The PDK used here is IHP SG13G2 with a modified .lib file: the timing, capacitance and power values were changed, while the .lef, .gds and wire RC files are unchanged. All results below are for the modified .lib, and differ from what the original PDK gives.

**src/rtl/mod19_sq_accumulator.sv**
```systemverilog
// Frame accumulator for mod-19 square residues: sums FRAME_LEN accepted samples mod MOD
// and holds each frame result behind a valid/ready handshake.
module mod19_sq_accumulator #(
  parameter int unsigned MOD       = 19,
  parameter int unsigned W         = 5,
  parameter int unsigned FRAME_LEN = 8,
  parameter int unsigned CW        = 8
) (
  input  logic         clk,
  input  logic         rst,
  input  logic [W-1:0] sq_neg,
  input  logic [W-1:0] sq_pos,
  input  logic         in_valid,
  output logic         in_ready,
  input  logic         clear,
  output logic [W-1:0] out_sum,
  output logic         out_valid,
  input  logic         out_ready,
  output logic         err
);

  localparam logic [W-1:0]  MODR = W'(MOD);
  localparam logic [W:0]    MODW = (W+1)'(MOD);
  localparam logic [CW-1:0] LAST = CW'(FRAME_LEN - 1);

  typedef enum logic {ACC, HOLD} state_t;

  state_t        state, state_n;
  logic [W-1:0]  acc, acc_n, out_sum_n;
  logic [CW-1:0] cnt, cnt_n;
  logic          out_valid_n, err_n;
  logic [W-1:0]  res, res_adj, acc_add;
  logic [W:0]    s;
  logic          res_bad;

  // Out-of-range residues (max 31) fold back with a single subtraction.
  always_comb begin
    res     = sq_neg | sq_pos;
    res_bad = (res >= MODR);
    res_adj = res_bad ? (res - MODR) : res;
    s       = {1'b0, acc} + {1'b0, res_adj};
    acc_add = (s >= MODW) ? W'(s - MODW) : s[W-1:0];
  end

  always_comb begin
    state_n     = state;
    acc_n       = acc;
    cnt_n       = cnt;
    out_sum_n   = out_sum;
    out_valid_n = out_valid;
    err_n       = err;
    if (clear) begin
      state_n     = ACC;
      acc_n       = '0;
      cnt_n       = '0;
      out_valid_n = 1'b0;
      err_n       = 1'b0;
    end else begin
      case (state)
        ACC: begin
          if (in_valid) begin
            err_n = err | res_bad;
            if (cnt == LAST) begin
              out_sum_n   = acc_add;
              out_valid_n = 1'b1;
              acc_n       = '0;
              cnt_n       = '0;
              state_n     = HOLD;
            end else begin
              acc_n = acc_add;
              cnt_n = cnt + 1'b1;
            end
          end
        end
        HOLD: begin
          if (out_ready) begin
            out_valid_n = 1'b0;
            state_n     = ACC;
          end
        end
        default: state_n = ACC;
      endcase
    end
  end

  always_ff @(posedge clk) begin
    if (rst) begin
      state     <= ACC;
      acc       <= '0;
      cnt       <= '0;
      out_sum   <= '0;
      out_valid <= 1'b0;
      err       <= 1'b0;
    end else begin
      state     <= state_n;
      acc       <= acc_n;
      cnt       <= cnt_n;
      out_sum   <= out_sum_n;
      out_valid <= out_valid_n;
      err       <= err_n;
    end
  end

  assign in_ready = (state == ACC);

endmodule

```
**config.mk**
```make
export PLATFORM = ihp-sg13g2
export DESIGN_NAME = mod19_sq_accumulator
export DESIGN_NICKNAME = d
export VERILOG_FILES = /design/src/rtl/mod19_sq_accumulator.sv
export SDC_FILE = /design/constraint.sdc
export NUM_CORES = 1
export LEC_CHECK = 0
export BUFFER_PORTS_ARGS = -buffer_cell sg13g2_buf_2
export CORE_UTILIZATION = 25
export CTS_BUF_LIST = sg13g2_buf_16
export CTS_CLUSTER_DIAMETER = 60
export CTS_CLUSTER_SIZE = 4
export DETAILED_ROUTE_END_ITERATION = 8
export HOLD_SLACK_MARGIN = 0.05
export LIB_FILES = /design/modified/sg13g2_stdcell_typ_1p20V_25C.lib
export SYNTH_ARGS = -nofsm -noshare
export SYNTH_HDL_FRONTEND = slang
export SYNTH_SLANG_ARGS = --single-unit
```
**constraint.sdc**
```tcl
create_clock -name clk -period 3.6 [get_ports clk]
set_input_delay 0.72 -clock clk [delete_from_list [all_inputs] [get_ports clk]]
set_output_delay 0.72 -clock clk [all_outputs]
set_load 0.05 [all_outputs]
```
**ihp-sg13g2_excerpts/config.mk**
```make
# Some lines of ihp-sg13g2/config.mk
# A value set with ?= is a default, which the design's own settings replace.
export DONT_USE_CELLS += \
sg13g2_lgcp_1 \
sg13g2_sighold \
sg13g2_slgcp_1 \
sg13g2_dfrbp_2
export MIN_ROUTING_LAYER    ?= Metal2
export MAX_ROUTING_LAYER    ?= Metal5
```
**ihp-sg13g2_excerpts/tech.lef**
```lef
# Some lines of ihp-sg13g2/lef/sg13g2_tech.lef
LAYER Metal2
  TYPE ROUTING ;
  DIRECTION VERTICAL ;
  PITCH 0.48 ;
  WIDTH 0.20 ;
END Metal2
LAYER Metal3
  TYPE ROUTING ;
  DIRECTION HORIZONTAL ;
  PITCH 0.42 ;
  WIDTH 0.20 ;
END Metal3
LAYER Metal4
  TYPE ROUTING ;
  DIRECTION VERTICAL ;
  PITCH 0.48 ;
  WIDTH 0.20 ;
END Metal4
LAYER Metal5
  TYPE ROUTING ;
  DIRECTION HORIZONTAL ;
  PITCH 0.42 ;
  WIDTH 0.20 ;
END Metal5
# Some lines of ihp-sg13g2/lef/sg13g2_stdcell.lef
SITE CoreSite
  CLASS CORE ;
  SIZE 0.48 BY 3.78 ;
END CoreSite
```
**ihp-sg13g2_excerpts/setRC.tcl**
```tcl
# Some lines of ihp-sg13g2/setRC.tcl
# kohm/um and pF/um, for estimates until the routed wires are extracted.
set_layer_rc -layer Metal2 -resistance 2.53519E-03 -capacitance 1.69121E-04
set_layer_rc -layer Metal3 -resistance 1.54329E-03 -capacitance 1.82832E-04
set_layer_rc -layer Metal4 -resistance 6.31424E-04 -capacitance 1.66454E-04
set_layer_rc -layer Metal5 -resistance 6.84051E-04 -capacitance 8.57431E-05
set_wire_rc -signal -resistance 2.07259E-03 -capacitance 1.73072E-04
set_wire_rc -clock -resistance 2.48603E-03 -capacitance 1.44812E-04
```
**ihp-sg13g2_excerpts/modified/cells.lib**
```liberty
/* modified .lib: these are not the original PDK's values */
/* Excerpt of the modified library that the flow read. It holds, for a selection of cell families,
   the type with the most total area after synthesis (run 1). It also covers part of the worst setup
   path after layout (run 1). Some of that path's arcs have their delay table, with only the index
   points near the path's slews and loads. Of an arc's conditions, only those that set its delay on
   the path are kept. The other tables are samples, cut to their first index points. Other cells,
   attributes and tables are omitted. */
/* /design/modified/sg13g2_stdcell_typ_1p20V_25C.lib (modified) */
library (sg13g2_stdcell_typ_1p20V_25C) {
  delay_model : table_lookup;
  capacitive_load_unit (1,pf);
  leakage_power_unit : "1pW";
  time_unit : "1ns";
  voltage_unit : "1V";
  nom_voltage : 1.2;
  power_lut_template (POWER_7x7ds1) {
    variable_1 : input_transition_time;
    variable_2 : total_output_net_capacitance;
  }
  lu_table_template (TIMING_DELAY_7x7ds1) {
    variable_1 : input_net_transition;
    variable_2 : total_output_net_capacitance;
  }
  power_lut_template (passive_POWER_7x1ds1) {
    variable_1 : input_transition_time;
  }
  cell (sg13g2_a21oi_1) {
    area : 9.072;
    cell_leakage_power : 65.2519;
    pin (Y) {
      direction : "output";
      function : "!((A1*A2)+B1)";
      timing () {
        related_pin : "A1";
        timing_sense : negative_unate;
        timing_type : combinational;
        cell_rise (TIMING_DELAY_7x7ds1) {
          index_1 ("0.0186, 0.0966");
          index_2 ("0.001, 0.0234");
          values ( \
            "0.0497248, 0.189425", \
            "0.0770067, 0.223832" \
          );
        }
      }
      internal_power () {
        related_pin : "B1";
        rise_power (POWER_7x7ds1) {
          index_1 ("0.0186, 0.0966");
          index_2 ("0.001, 0.0234");
          values ( \
            "0.00282212, 0.00338519", \
            "0.00274732, 0.00307201" \
          );
        }
      }
    }
    pin (A1) {
      direction : "input";
      capacitance : 0.0036167;
      rise_capacitance : 0.0035831;
      fall_capacitance : 0.0036503;
    }
    pin (A2) {
      direction : "input";
      capacitance : 0.00365939;
      rise_capacitance : 0.00371498;
      fall_capacitance : 0.00360379;
    }
    pin (B1) {
      direction : "input";
      capacitance : 0.00345395;
      rise_capacitance : 0.00353856;
      fall_capacitance : 0.00336935;
    }
  }
  cell (sg13g2_and2_1) {
    area : 9.072;
    cell_leakage_power : 115.592;
    pin (X) {
      direction : "output";
      function : "(A*B)";
    }
    pin (A) {
      direction : "input";
      capacitance : 0.00216118;
      rise_capacitance : 0.00216271;
      fall_capacitance : 0.00215963;
    }
    pin (B) {
      direction : "input";
      capacitance : 0.0021557;
      rise_capacitance : 0.00220107;
      fall_capacitance : 0.00211033;
    }
  }
  cell (sg13g2_and3_1) {
    area : 12.7008;
    pin (X) {
      direction : "output";
      function : "(A*B*C)";
      timing () {
        related_pin : "C";
        timing_sense : positive_unate;
        timing_type : combinational;
        cell_rise (TIMING_DELAY_7x7ds1) {
          index_1 ("0.0966, 0.174, 0.3294");
          index_2 ("0.001, 0.0234");
          values ( \
            "0.11352, 0.178889", \
            "0.13139, 0.198013", \
            "0.158653, 0.227846" \
          );
        }
      }
    }
    pin (A) {
      direction : "input";
      capacitance : 0.00215536;
      rise_capacitance : 0.00214931;
      fall_capacitance : 0.00216141;
    }
    pin (B) {
      direction : "input";
      capacitance : 0.00213725;
      rise_capacitance : 0.00217305;
      fall_capacitance : 0.00210145;
    }
    pin (C) {
      direction : "input";
      capacitance : 0.00214411;
      rise_capacitance : 0.00219012;
      fall_capacitance : 0.0020981;
    }
  }
  cell (sg13g2_buf_2) {
    area : 9.072;
    pin (X) {
      direction : "output";
      function : "A";
      timing () {
        related_pin : "A";
        timing_sense : positive_unate;
        timing_type : combinational;
        cell_fall (TIMING_DELAY_7x7ds1) {
          index_1 ("0.0186, 0.0966, 0.174");
          index_2 ("0.001, 0.0468");
          values ( \
            "0.0702049, 0.140953", \
            "0.111928, 0.184171", \
            "0.139359, 0.213793" \
          );
        }
      }
    }
    pin (A) {
      direction : "input";
      capacitance : 0.00311692;
      rise_capacitance : 0.00316897;
      fall_capacitance : 0.00306487;
    }
  }
  cell (sg13g2_buf_4) {
    area : 14.5152;
    cell_leakage_power : 209.159;
    pin (X) {
      direction : "output";
      function : "A";
    }
    pin (A) {
      direction : "input";
      capacitance : 0.00440556;
      rise_capacitance : 0.00459245;
      fall_capacitance : 0.00421868;
    }
  }
  cell (sg13g2_dfrbpq_1) {
    area : 48.9888;
    cell_leakage_power : 490.095;
    pin (Q) {
      direction : "output";
      function : "IQ";
      timing () {
        related_pin : "CLK";
        timing_sense : non_unate;
        timing_type : rising_edge;
        cell_rise (TIMING_DELAY_7x7ds1) {
          index_1 ("0.0186, 0.0966, 0.174");
          index_2 ("0.001, 0.0234, 0.039");
          values ( \
            "0.239157, 0.338981, 0.405254", \
            "0.296641, 0.397344, 0.463795", \
            "0.335915, 0.436433, 0.502867" \
          );
        }
      }
    }
    pin (CLK) {
      direction : "input";
      capacitance : 0.00227114;
      rise_capacitance : 0.00243487;
      fall_capacitance : 0.00208012;
      internal_power () {
        rise_power (passive_POWER_7x1ds1) {
          index_1 ("0.0186, 0.0966, 0.174");
          values ( \
            "0.0148027, 0.0142851, 0.0143204" \
          );
        }
      }
    }
    pin (D) {
      direction : "input";
      capacitance : 0.00116409;
      rise_capacitance : 0.00115581;
      fall_capacitance : 0.00117237;
    }
    pin (RESET_B) {
      direction : "input";
      capacitance : 0.00417106;
      rise_capacitance : 0.0041792;
      fall_capacitance : 0.00416427;
    }
    ff (IQ,IQN) {
      clear : "RESET_B'";
      clocked_on : "CLK";
      next_state : "D";
    }
  }
  cell (sg13g2_inv_1) {
    area : 5.4432;
    cell_leakage_power : 32.7617;
    pin (Y) {
      direction : "output";
      function : "!(A)";
      timing () {
        related_pin : "A";
        timing_sense : negative_unate;
        timing_type : combinational;
        cell_rise (TIMING_DELAY_7x7ds1) {
          index_1 ("0.0186, 0.0966, 0.174");
          index_2 ("0.001, 0.0234");
          values ( \
            "0.0205647, 0.0848969", \
            "0.0398334, 0.127379", \
            "0.0494593, 0.16103" \
          );
        }
      }
    }
    pin (A) {
      direction : "input";
      capacitance : 0.0031542;
      rise_capacitance : 0.00321112;
      fall_capacitance : 0.00309728;
    }
  }
  cell (sg13g2_mux2_1) {
    area : 18.144;
    cell_leakage_power : 130.56;
    pin (X) {
      direction : "output";
      function : "(!S*A0)+(S*A1)";
      timing () {
        related_pin : "S";
        timing_sense : negative_unate;
        timing_type : combinational;
        when : "(A0 * !A1)";
        cell_fall (TIMING_DELAY_7x7ds1) {
          index_1 ("0.0186, 0.0966, 0.174");
          index_2 ("0.001, 0.0234");
          values ( \
            "0.187119, 0.276323", \
            "0.232189, 0.321296", \
            "0.260909, 0.349857" \
          );
        }
      }
    }
    pin (A0) {
      direction : "input";
      capacitance : 0.00339227;
      rise_capacitance : 0.00344407;
      fall_capacitance : 0.00334046;
    }
    pin (A1) {
      direction : "input";
      capacitance : 0.00351922;
      rise_capacitance : 0.00357082;
      fall_capacitance : 0.00346763;
    }
    pin (S) {
      direction : "input";
      capacitance : 0.00616138;
      rise_capacitance : 0.00621784;
      fall_capacitance : 0.00610492;
    }
  }
  cell (sg13g2_nand2_1) {
    area : 7.2576;
    cell_leakage_power : 43.0602;
    pin (Y) {
      direction : "output";
      function : "!(A*B)";
    }
    pin (A) {
      direction : "input";
      capacitance : 0.00323224;
      rise_capacitance : 0.00327896;
      fall_capacitance : 0.00318553;
    }
    pin (B) {
      direction : "input";
      capacitance : 0.00333549;
      rise_capacitance : 0.00346755;
      fall_capacitance : 0.00320342;
    }
  }
  cell (sg13g2_nand2b_1) {
    area : 9.072;
    pin (Y) {
      direction : "output";
      function : "!(!A_N*B)";
      timing () {
        related_pin : "A_N";
        timing_sense : positive_unate;
        timing_type : combinational;
        cell_rise (TIMING_DELAY_7x7ds1) {
          index_1 ("0.174, 0.3294");
          index_2 ("0.001, 0.0234, 0.039");
          values ( \
            "0.10754, 0.174854, 0.21893", \
            "0.137474, 0.207051, 0.251038" \
          );
        }
      }
    }
    pin (A_N) {
      direction : "input";
      capacitance : 0.00251124;
      rise_capacitance : 0.00254475;
      fall_capacitance : 0.00247773;
    }
    pin (B) {
      direction : "input";
      capacitance : 0.00338841;
      rise_capacitance : 0.00352096;
      fall_capacitance : 0.00325588;
    }
  }
  cell (sg13g2_nor2_1) {
    area : 7.2576;
    cell_leakage_power : 45.6079;
    pin (Y) {
      direction : "output";
      function : "!(A+B)";
      internal_power () {
        related_pin : "B";
        rise_power (POWER_7x7ds1) {
          index_1 ("0.0186, 0.0966");
          index_2 ("0.001, 0.0234");
          values ( \
            "0.00272673, 0.00323673", \
            "0.0026249, 0.00292754" \
          );
        }
      }
    }
    pin (A) {
      direction : "input";
      capacitance : 0.0026758;
      rise_capacitance : 0.00265072;
      fall_capacitance : 0.00270088;
    }
    pin (B) {
      direction : "input";
      capacitance : 0.00256877;
      rise_capacitance : 0.00263364;
      fall_capacitance : 0.0025039;
    }
  }
  cell (sg13g2_nor3_2) {
    area : 16.3296;
    pin (Y) {
      direction : "output";
      function : "!(A+B+C)";
      timing () {
        related_pin : "B";
        timing_sense : negative_unate;
        timing_type : combinational;
        cell_rise (TIMING_DELAY_7x7ds1) {
          index_1 ("0.0186, 0.0966");
          index_2 ("0.001, 0.0468, 0.078");
          values ( \
            "0.0957523, 0.398705, 0.601835", \
            "0.132081, 0.441762, 0.645694" \
          );
        }
      }
    }
    pin (A) {
      direction : "input";
      capacitance : 0.00506853;
      rise_capacitance : 0.00501064;
      fall_capacitance : 0.00512641;
    }
    pin (B) {
      direction : "input";
      capacitance : 0.00506158;
      rise_capacitance : 0.00506013;
      fall_capacitance : 0.00506303;
    }
    pin (C) {
      direction : "input";
      capacitance : 0.00490323;
      rise_capacitance : 0.00505397;
      fall_capacitance : 0.00475248;
    }
  }
  cell (sg13g2_o21ai_1) {
    area : 9.072;
    cell_leakage_power : 93.7136;
    pin (Y) {
      direction : "output";
      function : "!((A1+A2)*B1)";
      timing () {
        related_pin : "A2";
        timing_sense : negative_unate;
        timing_type : combinational;
        cell_rise (TIMING_DELAY_7x7ds1) {
          index_1 ("0.0966, 0.174");
          index_2 ("0.001, 0.0234, 0.039");
          values ( \
            "0.10284, 0.294831, 0.420868", \
            "0.126994, 0.33555, 0.4621" \
          );
        }
      }
    }
    pin (A1) {
      direction : "input";
      capacitance : 0.0034727;
      rise_capacitance : 0.00356811;
      fall_capacitance : 0.00337729;
    }
    pin (A2) {
      direction : "input";
      capacitance : 0.00344082;
      rise_capacitance : 0.00363337;
      fall_capacitance : 0.00324827;
    }
    pin (B1) {
      direction : "input";
      capacitance : 0.00330592;
      rise_capacitance : 0.00339861;
      fall_capacitance : 0.00321323;
    }
  }
  cell (sg13g2_or2_1) {
    area : 9.072;
    cell_leakage_power : 74.6817;
    pin (X) {
      direction : "output";
      function : "(A+B)";
    }
    pin (A) {
      direction : "input";
      capacitance : 0.00204906;
      rise_capacitance : 0.00204122;
      fall_capacitance : 0.0020569;
    }
    pin (B) {
      direction : "input";
      capacitance : 0.00190661;
      rise_capacitance : 0.00194964;
      fall_capacitance : 0.00186357;
    }
  }
  cell (sg13g2_or4_1) {
    area : 14.5152;
    pin (X) {
      direction : "output";
      function : "(A+B+C+D)";
      timing () {
        related_pin : "B";
        timing_sense : positive_unate;
        timing_type : combinational;
        cell_rise (TIMING_DELAY_7x7ds1) {
          index_1 ("0.174, 0.3294");
          index_2 ("0.001, 0.0234");
          values ( \
            "0.158294, 0.239276", \
            "0.206118, 0.290133" \
          );
        }
      }
    }
    pin (A) {
      direction : "input";
      capacitance : 0.00214792;
      rise_capacitance : 0.00215885;
      fall_capacitance : 0.00213698;
    }
    pin (B) {
      direction : "input";
      capacitance : 0.00207263;
      rise_capacitance : 0.00210177;
      fall_capacitance : 0.00204351;
    }
    pin (C) {
      direction : "input";
      capacitance : 0.00204544;
      rise_capacitance : 0.00208776;
      fall_capacitance : 0.00200314;
    }
    pin (D) {
      direction : "input";
      capacitance : 0.0019773;
      rise_capacitance : 0.00206385;
      fall_capacitance : 0.00189075;
    }
  }
  cell (sg13g2_tiehi) {
    area : 7.2576;
    cell_leakage_power : 33.0977;
    pin (L_HI) {
      direction : "output";
      function : "1";
    }
  }
  cell (sg13g2_xnor2_1) {
    area : 14.5152;
    cell_leakage_power : 122.703;
    pin (Y) {
      direction : "output";
      function : "!(A^B)";
      timing () {
        related_pin : "A";
        timing_sense : positive_unate;
        timing_type : combinational;
        when : "B";
        cell_fall (TIMING_DELAY_7x7ds1) {
          index_1 ("0.0966, 0.174");
          index_2 ("0.001, 0.0234");
          values ( \
            "0.16864, 0.321837", \
            "0.205675, 0.359627" \
          );
        }
      }
    }
    pin (A) {
      direction : "input";
      capacitance : 0.00668993;
      rise_capacitance : 0.00672943;
      fall_capacitance : 0.00665043;
    }
    pin (B) {
      direction : "input";
      capacitance : 0.00605509;
      rise_capacitance : 0.00608044;
      fall_capacitance : 0.00602974;
    }
  }
}
```
Results with the modified .lib:
* Use of the excerpt's cells after synthesis (run 1)
** Instances and area
- dfrbpq_1 :: count 21, total area 1028.8 um^2
- nor2_1 :: count 35, total area 254.0 um^2
- a21oi_1 :: count 21, total area 190.5 um^2
- nand2_1 :: count 25, total area 181.4 um^2
- o21ai_1 :: count 18, total area 163.3 um^2
- xnor2_1 :: count 9, total area 130.6 um^2
- mux2_1 :: count 5, total area 90.7 um^2
- nor3_2 :: count 4, total area 65.3 um^2
- inv_1 :: count 11, total area 59.9 um^2
- buf_4 :: count 4, total area 58.1 um^2
- and2_1 :: count 6, total area 54.4 um^2
- or2_1 :: count 6, total area 54.4 um^2
- and3_1 :: count 4, total area 50.8 um^2
- or4_1 :: count 3, total area 43.5 um^2
- buf_2 :: count 4, total area 36.3 um^2
- nand2b_1 :: count 4, total area 36.3 um^2
- tiehi :: count 1, total area 7.3 um^2
- other types (18) :: count 94, total area 1057.4 um^2
- total :: count 275, total area 3563.1 um^2

* Cell delays on the worst setup path of the routed design (run 1)
Extracted parasitics: loads include the wires, and delays are computed at the effective capacitance, not at the whole load.
** Launch
- Path kind :: in2reg
- Arrival at the input port :: 0.7200 ns
** Arcs
- buf_2 :: pins A -> X, edge in and out fall -> fall, input wire delay 0.0000 ns, slew at the input 0.0001 ns, output load 0.0136 pF, arc delay 0.0796 ns, output arrival 0.7996 ns
- nor4_2 :: pins A -> Y, edge in and out fall -> rise, input wire delay 0.0001 ns, slew at the input 0.0372 ns, output load 0.0042 pF, arc delay 0.2023 ns, output arrival 1.0020 ns
- buf_2 :: pins A -> X, edge in and out rise -> rise, input wire delay 0.0000 ns, slew at the input 0.1460 ns, output load 0.0201 pF, arc delay 0.1597 ns, output arrival 1.1618 ns
- nor3_1 :: pins C -> Y, edge in and out rise -> fall, input wire delay 0.0004 ns, slew at the input 0.0626 ns, output load 0.0083 pF, arc delay 0.0848 ns, output arrival 1.2470 ns
- o21ai_1 :: pins A2 -> Y, edge in and out fall -> rise, input wire delay 0.0001 ns, slew at the input 0.1190 ns, output load 0.0151 pF, arc delay 0.2336 ns, output arrival 1.4807 ns
- buf_1 :: pins A -> X, edge in and out rise -> rise, input wire delay 0.0001 ns, slew at the input 0.2162 ns, output load 0.0349 pF, arc delay 0.2430 ns, output arrival 1.7238 ns
- and3_1 :: pins C -> X, edge in and out rise -> rise, input wire delay 0.0005 ns, slew at the input 0.1708 ns, output load 0.0185 pF, arc delay 0.1824 ns, output arrival 1.9067 ns
- mux2_1 :: pins S -> X, edge in and out rise -> fall, input wire delay 0.0004 ns, slew at the input 0.0817 ns, output load 0.0148 pF, arc delay 0.2782 ns, output arrival 2.1854 ns
- nor3_2 :: pins B -> Y, edge in and out fall -> rise, input wire delay 0.0003 ns, slew at the input 0.0948 ns, output load 0.0142 pF, arc delay 0.2202 ns, output arrival 2.4059 ns
- or4_1 :: pins B -> X, edge in and out rise -> rise, input wire delay 0.0001 ns, slew at the input 0.1843 ns, output load 0.0128 pF, arc delay 0.2042 ns, output arrival 2.6101 ns
- nand3_1 :: pins A -> Y, edge in and out rise -> fall, input wire delay 0.0002 ns, slew at the input 0.0750 ns, output load 0.0127 pF, arc delay 0.1392 ns, output arrival 2.7495 ns
- xnor2_1 :: pins A -> Y, edge in and out fall -> fall, input wire delay 0.0001 ns, slew at the input 0.1330 ns, output load 0.0088 pF, arc delay 0.2394 ns, output arrival 2.9890 ns
- nor4_1 :: pins D -> Y, edge in and out fall -> rise, input wire delay 0.0001 ns, slew at the input 0.1224 ns, output load 0.0046 pF, arc delay 0.2164 ns, output arrival 3.2054 ns
- nand2b_1 :: pins A_N -> Y, edge in and out rise -> rise, input wire delay 0.0000 ns, slew at the input 0.2221 ns, output load 0.0022 pF, arc delay 0.1205 ns, output arrival 3.3260 ns
** End of the path
- Arrival :: 3.3260 ns
- Data required time :: 3.5811 ns
- Slack :: 0.2551 ns

Results with the modified .lib:
==> impl_metrics.tcl, run 1 <==
set metrics [dict create \
    p_per_area_nw_per_um2 205 \
    place_inst 325 \
    synth_area_per_cell_um2 13.0 \
    area_delta_synth_final_pct 17.3 \
    ys_ff_latch 21 \
    p_leak_uw 0.357 \
    worstPathMaxFanout 8 \
    hold_violations 0 \
    post-synth-top-area-fraction 0.289 \
    worstMarginPinSlew_ns 0.495 \
    maxCapViolCount 0 \
    setup_tns_ns 0 \
    holdBufCountCts 0 \
    combPwrFrac 0.145 \
    timing.critical_path.from_type "input pin" \
    whs_ns 0.420 \
    grt-ovfl-total 0 \
    vdd_drop_max_mv 2.39 \
    die_width_um 154 \
    cp-startpoint "sq_pos[2]" \
    grt_max_degree 9 \
    switchingPower_uw 150 \
    ys_types 35 \
    dpl_cell_area_um2 3920 \
    synth.largest_area_cell "dfrbpq_1" \
    clock-root-buffer "buf_16" \
    syn_inst 275 \
    cts_buffers 5 \
    vias 2043 \
    tapCellCount 0 \
    pin_count 23 \
    routed_wl_um 6980 \
    final_cells 334 \
    p_int_uw 705 \
    hold_path.class "flop to flop" \
    path_clk_slew_ns 0.03 \
    start_util 0.255 \
    seq_area_frac_synth 0.289 \
    coreArea_um2 13900 \
    switching_share 0.175 \
    dr.pass1.iters 4 \
    min_period_ns 3.34 \
    min-delay-start "err$_SDFFE_PP0P_" \
    final_max_slew_viol_count 0 \
    drtIter0Drc 58 \
    cts_sinks 21 \
    synth_top_flop_cell "dfrbpq_1" \
    grt_pass1_wl_um 11600 \
    grt_pass1_vias 1999 \
    grt.total_usage 0.0399 \
    status "complete, no violations" \
    num_rows 31 \
    final_core_util 0.300 \
    seq_power_share 0.507 \
    r2r-start "acc[1]$_SDFFE_PP0P_" \
    cts_buffer_depth 2 \
    final_cell_mix "nor2_1 (34), nand2_1 (25), buf_2 (23), buf_1 (23)" \
    antenna_found_initial 0 \
    grt_setup_unrepaired "no" \
    drive_gt1_frac 0.132 \
    crit_type "input pin to flop" \
    fp.dieH_um 154 \
    ys_top_cells_by_area "dfrbpq_1 (29%), nor2_1 (7.1%), a21oi_1 (5.3%), nand2_1 (5.1%), nand4_1 (4.9%)" \
    post-route-period-util 0.929 \
    dp_hpwl_um 5560 \
    fin_area_um2 4180 \
    numPortBuffers 22 \
    netlist_area_um2 3560 \
    drc 0 \
    wl_per_cell_um 20.9 \
    slew_headroom 0.803 \
    crit_required_ns 3.58 \
    die-area_um2 23800 \
    layout_commonest_cell "nor2_1" \
    fmax_mhz 299 \
    viasPerCell 6.12 \
    diodes 0 \
    cts_tree "done" \
    clk_latency_ns 0.16 \
    h-tree-depth 2 \
    fanout_violations 0 \
    fill_cells 982 \
    ys_warn_count 1 \
    drtAntennaViolNets 0 \
    setup_viol 0 \
    clkPwrFrac 0.348 \
    place_congestion 0.492 \
    skew_ns 0.00176 \
    cp-end-kind "flop" \
    arrival_ns 3.33 \
    nNetsFinal 348 \
]
cells by family after synthesis:
kind of cell,synth area share
buf+inv,0.0616
compound gates,0.168
simple gates,0.384
xor+xnor,0.0693
flops,0.289
mux,0.0255
other cells,0.00204
critical path, cell delays in order:
cell and delay [ns]:
buf_2 0.08, nor4_2 0.20, buf_2 0.16, nor3_1 0.08
o21ai_1 0.23, buf_1 0.24, and3_1 0.18, mux2_1 0.28
nor3_2 0.22, or4_1 0.20, nand3_1 0.14, xnor2_1 0.24
nor4_1 0.22, nand2b_1 0.12
metal layers:
metal | GRT usage | up-vias | wire, um
Metal1 | - | 1096 | -
Metal2 | 0.0961 | 909 | 3640
Metal3 | 0.0669 | 38 | 3220
Metal4 | 0 | 0 | 116
Metal5 | 0 | - | 0
power groups by stage:
stage | Combinational (uW) | Clock, uW | Sequential [uW]
after floorplan | 94.2 | 0 | 437
after global placement | 120 | 0 | 437
after detailed placement | 122 | 0 | 437
after CTS | 122 | 301 | 434
after global routing | 136 | 311 | 434
final | 124 | 298 | 434
what timing repair did:
item | in CTS | in global routing
gates resized for setup | 0 | 1
setup endpoints to repair | 0 | 2
setup buffers | 0 | 1
registers in the layout, indices dropped and copies added (netlist names):
name and flops:
state 1, acc 5, err 1, out_sum 5, cnt 8, out_valid 1
cell usage after synthesis (6+ instances only):
master,n
a21oi_1,21
a221oi_1,6
a22oi_1,10
and2_1,6
buf_1,6
dfrbpq_1,21
inv_1,11
nand2_1,25
nand3_1,11
nand4_1,16
nor2_1,35
nor3_1,10
nor4_1,6
o21ai_1,18
or2_1,6
xnor2_1,9
xor2_1,8
through the flow:
stage	setup WS [ns]	power [uW]
after global placement	0.0974	558
after detailed placement	0.0687	559
after CTS	0.243	857
after global routing	0.0894	882
final	0.255	855
after floorplan	0.246	531
final cells by class:
class	instances	area [um^2]	area share
clock buffers	5	227	0.0543
clock inverters	3	16.3	0.00391
inverters	12	67.1	0.0161
multi-input cells	226	2310	0.553
flip-flops and latches	21	1030	0.246
tie cells	21	152	0.0365
repair buffers	46	376	0.0899
path summary, 6_finish.rpt:
kind	to	slack (ns)	cells after the start
setup / recovery	acc[0]$_SDFFE_PP0P_	0.26	14
hold / removal	err$_SDFFE_PP0P_	0.42	2
setup reg to reg	acc[3]$_SDFFE_PP0P_	0.74	13
hold reg to reg	err$_SDFFE_PP0P_	0.42	2
Note: power is estimated with default switching activity, not from simulation.
==> run 2: changes to the inputs <==
Settings changed: CTS_BUF_LIST sg13g2_buf_16 to sg13g2_buf_4 sg13g2_buf_8.
Results with the modified .lib:
==> impl_metrics.tcl, run 2 (same netlist as run 1, synthesis figures left out) <==
set metrics [dict create \
    rr_endpoint "acc[3]$_SDFFE_PP0P_" \
    cts_resized 0 \
    p_per_area_nw_per_um2 166 \
    routed_wl_um 6920 \
    crit_type "input pin to flop" \
    place_congestion 0.492 \
    holdBufCountCts 0 \
    start_util 0.255 \
    viasPerCell 6.19 \
    fp.dieH_um 154 \
    combPwrFrac 0.185 \
    crit_end "acc[0]$_SDFFE_PP0P_" \
    grt_max_degree 9 \
    clkPwrFrac 0.168 \
    min_period_ns 3.36 \
    pin_count 23 \
    vdd_drop_max_mv 2.37 \
    hold_violations 0 \
    maxCapViolCount 0 \
    total_power_uw 667 \
    drtAntennaViolNets 0 \
    final_cell_mix "nor2_1 (35), nand2_1 (25), buf_1 (23), buf_2 (22)" \
    cts_buffer_depth 2 \
    path_clk_slew_ns 0.05 \
    clock-root-buffer "buf_4" \
    p_leak_uw 0.359 \
    grt_setup_unrepaired "no" \
    grt.total_usage 0.0398 \
    timing.critical_path.from_type "input pin" \
    hold_path.class "flop to flop" \
    clk_latency_ns 0.23 \
    fill_cells 1000 \
    p_int_uw 543 \
    tapCellCount 0 \
    postCtsSetupRepairBufs 0 \
    grt_pass1_vias 2005 \
    skew_ns 0.00344 \
    top_regs "cnt: 8 flops, acc: 5 flops, out_sum: 5 flops" \
    switching_share 0.186 \
    area_delta_synth_final_pct 12.6 \
    fanout_violations 0 \
    slew_headroom 0.794 \
    diodes 0 \
    fmax_mhz 298 \
    r2r-start "acc[1]$_SDFFE_PP0P_" \
    status "complete, no violations" \
    cts_sinks 21 \
    vias 2062 \
    switchingPower_uw 124 \
    largest_register_ffs 8 \
    coreArea_um2 13900 \
    wl_per_cell_um 20.8 \
    reg2reg_slack_ns 0.72 \
    grt-ovfl-total 0 \
    drtIter0Drc 63 \
    drc 0 \
    worstMarginPinSlew_ns 0.517 \
    arrival_ns 3.41 \
    layout_commonest_cell "nor2_1" \
    die-area_um2 23800 \
    post-route-period-util 0.933 \
    nNetsFinal 347 \
    crit_required_ns 3.65 \
    cts_tree "done" \
    drive_gt1_frac 0.126 \
    cp-startpoint "sq_neg[0]" \
    num_rows 31 \
    worstPathMaxFanout 8 \
    cts_buffers 5 \
    setup_tns_ns 0 \
    setup_viol 0 \
    seq_power_share 0.647 \
    cp-end-kind "flop" \
    dp_hpwl_um 5560 \
    regMostFlops "cnt" \
    antenna_found_initial 0 \
    die_width_um 154 \
    grt_pass1_wl_um 11500 \
    dr.pass1.iters 4 \
    rr_worst_depth 13 \
    final_max_slew_viol_count 0 \
    h-tree-depth 2 \
    numPortBuffers 22 \
]
==> run 2: changes by cell type in the layout (fill, tap and decap cells not counted), sizes merged <==
cell / delta
buf: -1
==> run 2: how the worst min path moves through the flow <==
stage | start | end | cells after the start
after floorplan | state$_SDFF_PP0_ | state$_SDFF_PP0_ | 2
after global placement | err$_SDFFE_PP0P_ | err$_SDFFE_PP0P_ | 2
after detailed placement | err$_SDFFE_PP0P_ | err$_SDFFE_PP0P_ | 2
after CTS | err$_SDFFE_PP0P_ | err$_SDFFE_PP0P_ | 2
after global routing | err$_SDFFE_PP0P_ | err$_SDFFE_PP0P_ | 2
final | err$_SDFFE_PP0P_ | err$_SDFFE_PP0P_ | 2
==> run 2: final cells by class <==
type	instances	area, um^2	area share
multi-input cells	226	2310	0.575
flip-flops and latches	21	1030	0.256
repair buffers	45	367	0.0914
tie cells	21	152	0.0380
clock buffers	5	72.6	0.0181
inverters	12	67.1	0.0167
clock inverters	3	16.3	0.00407
==> run 2: power by group through the flow <==
stage	clock, uW	combinational (uW)	sequential [uW]
6_report	112	123	431
4_1_cts	115	122	431
3_5_place_dp	0	122	437
2_1_floorplan	0	94.2	437
3_3_place_gp	0	120	437
5_1_grt	126	136	431
==> run 2: worst max-delay path: stages <==
cell	delay (ns)
buf_2	0.07
nor2_1	0.40
nor2_1	0.15
o21ai_1	0.24
buf_1	0.25
and3_1	0.18
mux2_1	0.28
nor3_2	0.22
or4_1	0.20
nand3_1	0.14
xnor2_1	0.24
nor4_1	0.21
nand2b_1	0.12
==> run 2: routing by layer <==
layer | GRT usage | wire length, um
Metal5 | 0 | 27
Metal4 | 0 | 188
Metal3 | 0.0661 | 3160
Metal2 | 0.0965 | 3540
==> run 2: metrics by stage <==
stage	setup WS [ns]	instances	utilization	hold slack, ns	instance area, um^2
3_5_place_dp	0.0687	325	0.281	0.416	3920
2_1_floorplan	0.246	295	-	0.407	3710
5_1_grt	0.0135	333	0.288	0.476	4010
4_1_cts	0.313	333	0.288	0.437	4010
3_3_place_gp	0.0974	325	0.281	0.406	3920
6_report	0.241	333	0.288	0.428	4010
==> run 3: changes to the inputs <==
Settings changed: REMOVE_ABC_BUFFERS set to 1.
Results with the modified .lib:
==> impl_metrics.tcl, run 3 (same netlist as run 1, synthesis figures left out) <==
set metrics [dict create \
    post-route-period-util 0.925 \
    slowest_delay_ns 0.42 \
    die_width_um 154 \
    diodes 0 \
    cts_resized 0 \
    path_clk_slew_ns 0.05 \
    worstPathMaxFanout 8 \
    wl_metal3_um 2790 \
    cts_tree "done" \
    largest_register_ffs 8 \
    hold_path.class "flop to flop" \
    final_cell_mix "nor2_1 (35), nand2_1 (25), buf_2 (24), buf_1 (24)" \
    fanout_violations 0 \
    skew_ns 0.00377 \
    setup_tns_ns 0 \
    hold_violations 0 \
    reg2reg_slack_ns 0.66 \
    layout_commonest_cell "nor2_1" \
    crit_type "input pin to flop" \
    status "complete, no violations" \
    grt.total_usage 0.0403 \
    cp-end-kind "flop" \
    final_cells 336 \
    crit_path_cell_trace "buf_2, nor2_1, nor3_1, nor3_2, buf_1, nand4_1, a22oi_1, a221oi_1, and3_1, nor4_2, xor2_1, mux2_1, a21oi_1" \
    grt-ovfl-total 0 \
    p_leak_uw 0.362 \
    dp_hpwl_um 5650 \
    wl_per_cell_um 20.9 \
    area_delta_synth_final_pct 13.3 \
    fmax_mhz 300 \
    cts_sinks 21 \
    viasPerCell 6.23 \
    critPathTopFamily "simple AND/OR/NAND/NOR gates" \
    tapCellCount 0 \
    place_inst 328 \
    final_core_util 0.289 \
    regMostFlops "cnt" \
    postCtsSetupRepairBufs 0 \
    grt_pass1_vias 1970 \
    worstMarginPinSlew_ns 0.560 \
    drc 0 \
    clock-root-buffer "buf_4" \
    die-area_um2 23800 \
    drtIter0Drc 156 \
    r2r-start "acc[1]$_SDFFE_PP0P_" \
    holdBufCountCts 0 \
    maxCapViolCount 0 \
    nNetsFinal 350 \
    pre_cts_ws_ns 0.0720 \
    top_regs "cnt: 8 flops, acc: 5 flops, out_sum: 5 flops" \
    timing.critical_path.from_type "input pin" \
    h-tree-depth 2 \
    total_power_uw 666 \
    wl_metal2_um 3920 \
    drive_gt1_frac 0.131 \
    dr.pass1.iters 4 \
    min_period_ns 3.33 \
    clk_latency_ns 0.22 \
    cts_buffers 5 \
    vdd_drop_max_mv 1.62 \
    antenna_found_initial 0 \
    grt_setup_unrepaired "no" \
    num_rows 31 \
    final_max_slew_viol_count 0 \
    setup_ws_ns 0.270 \
    top_layer_used "Metal5" \
    critPathBufInv 2 \
    start_util 0.255 \
    vias 2094 \
    setup_viol 0 \
    fp.dieH_um 154 \
    place_congestion 0.453 \
    grt_pass1_wl_um 11400 \
    cp_slowest_cell "nor2_1" \
    coreArea_um2 13900 \
    pin_count 23 \
    cts_buffer_depth 2 \
    crit_required_ns 3.64 \
    arrival_ns 3.37 \
    slew_headroom 0.777 \
    drtAntennaViolNets 0 \
    numPortBuffers 22 \
    fill_cells 977 \
    routed_wl_um 7020 \
    grt_max_degree 9 \
    min-delay-start "err$_SDFFE_PP0P_" \
    cp-startpoint "sq_neg[0]" \
    wl_metal4_um 290 \
    p_per_area_nw_per_um2 165 \
]
[run 3: through the flow]
step	hold WS (ns)	area [um^2]
after floorplan	0.410	3560
after global placement	0.406	3950
after detailed placement	0.409	3950
after CTS	0.433	4040
after global routing	0.451	4040
final	0.425	4040
[run 3: layout make-up]
type | instances | area, um^2 | share of cell area
Sequential cell | 21 | 1030 | 0.255
Inverter | 12 | 67.1 | 0.0166
Tie cell | 21 | 152 | 0.0378
Multi-Input combinational cell | 226 | 2310 | 0.572
Clock buffer | 5 | 72.6 | 0.0180
Timing Repair Buffer | 48 | 392 | 0.0971
Clock inverter | 3 | 16.3 | 0.00404
[run 3: path summary, 6_finish.rpt]
kind | to | cells after the start
max reg2reg | acc[3]$_SDFFE_PP0P_ | 13
min reg2reg | err$_SDFFE_PP0P_ | 2
max | acc[3]$_SDFFE_PP0P_ | 13
min | err$_SDFFE_PP0P_ | 2
[run 3: worst reg2reg max path: cells and delay by family (launching register included)]
kind,cells,stage delay (ns)
buffers and inverters,3,0.44
DFF,1,0.45
xor gates and xnor gates,1,0.30
muxes,1,0.27
and+or+nand+nor,4,0.64
AOI/OAI and AO/OA,4,0.64
[run 3: layer usage]
layer / vias to the layer above / GRT usage
Metal1: 1101 / -
Metal2: 931 / 0.108
Metal3: 60 / 0.0594
Metal4: 2 / 0
Metal5: - / 0
[run 3: power by group]
part / switching (uW) / internal, uW
Clock: 52.6 / 58.7
Sequential: 3.73 / 428
Combinational: 66.7 / 56.2
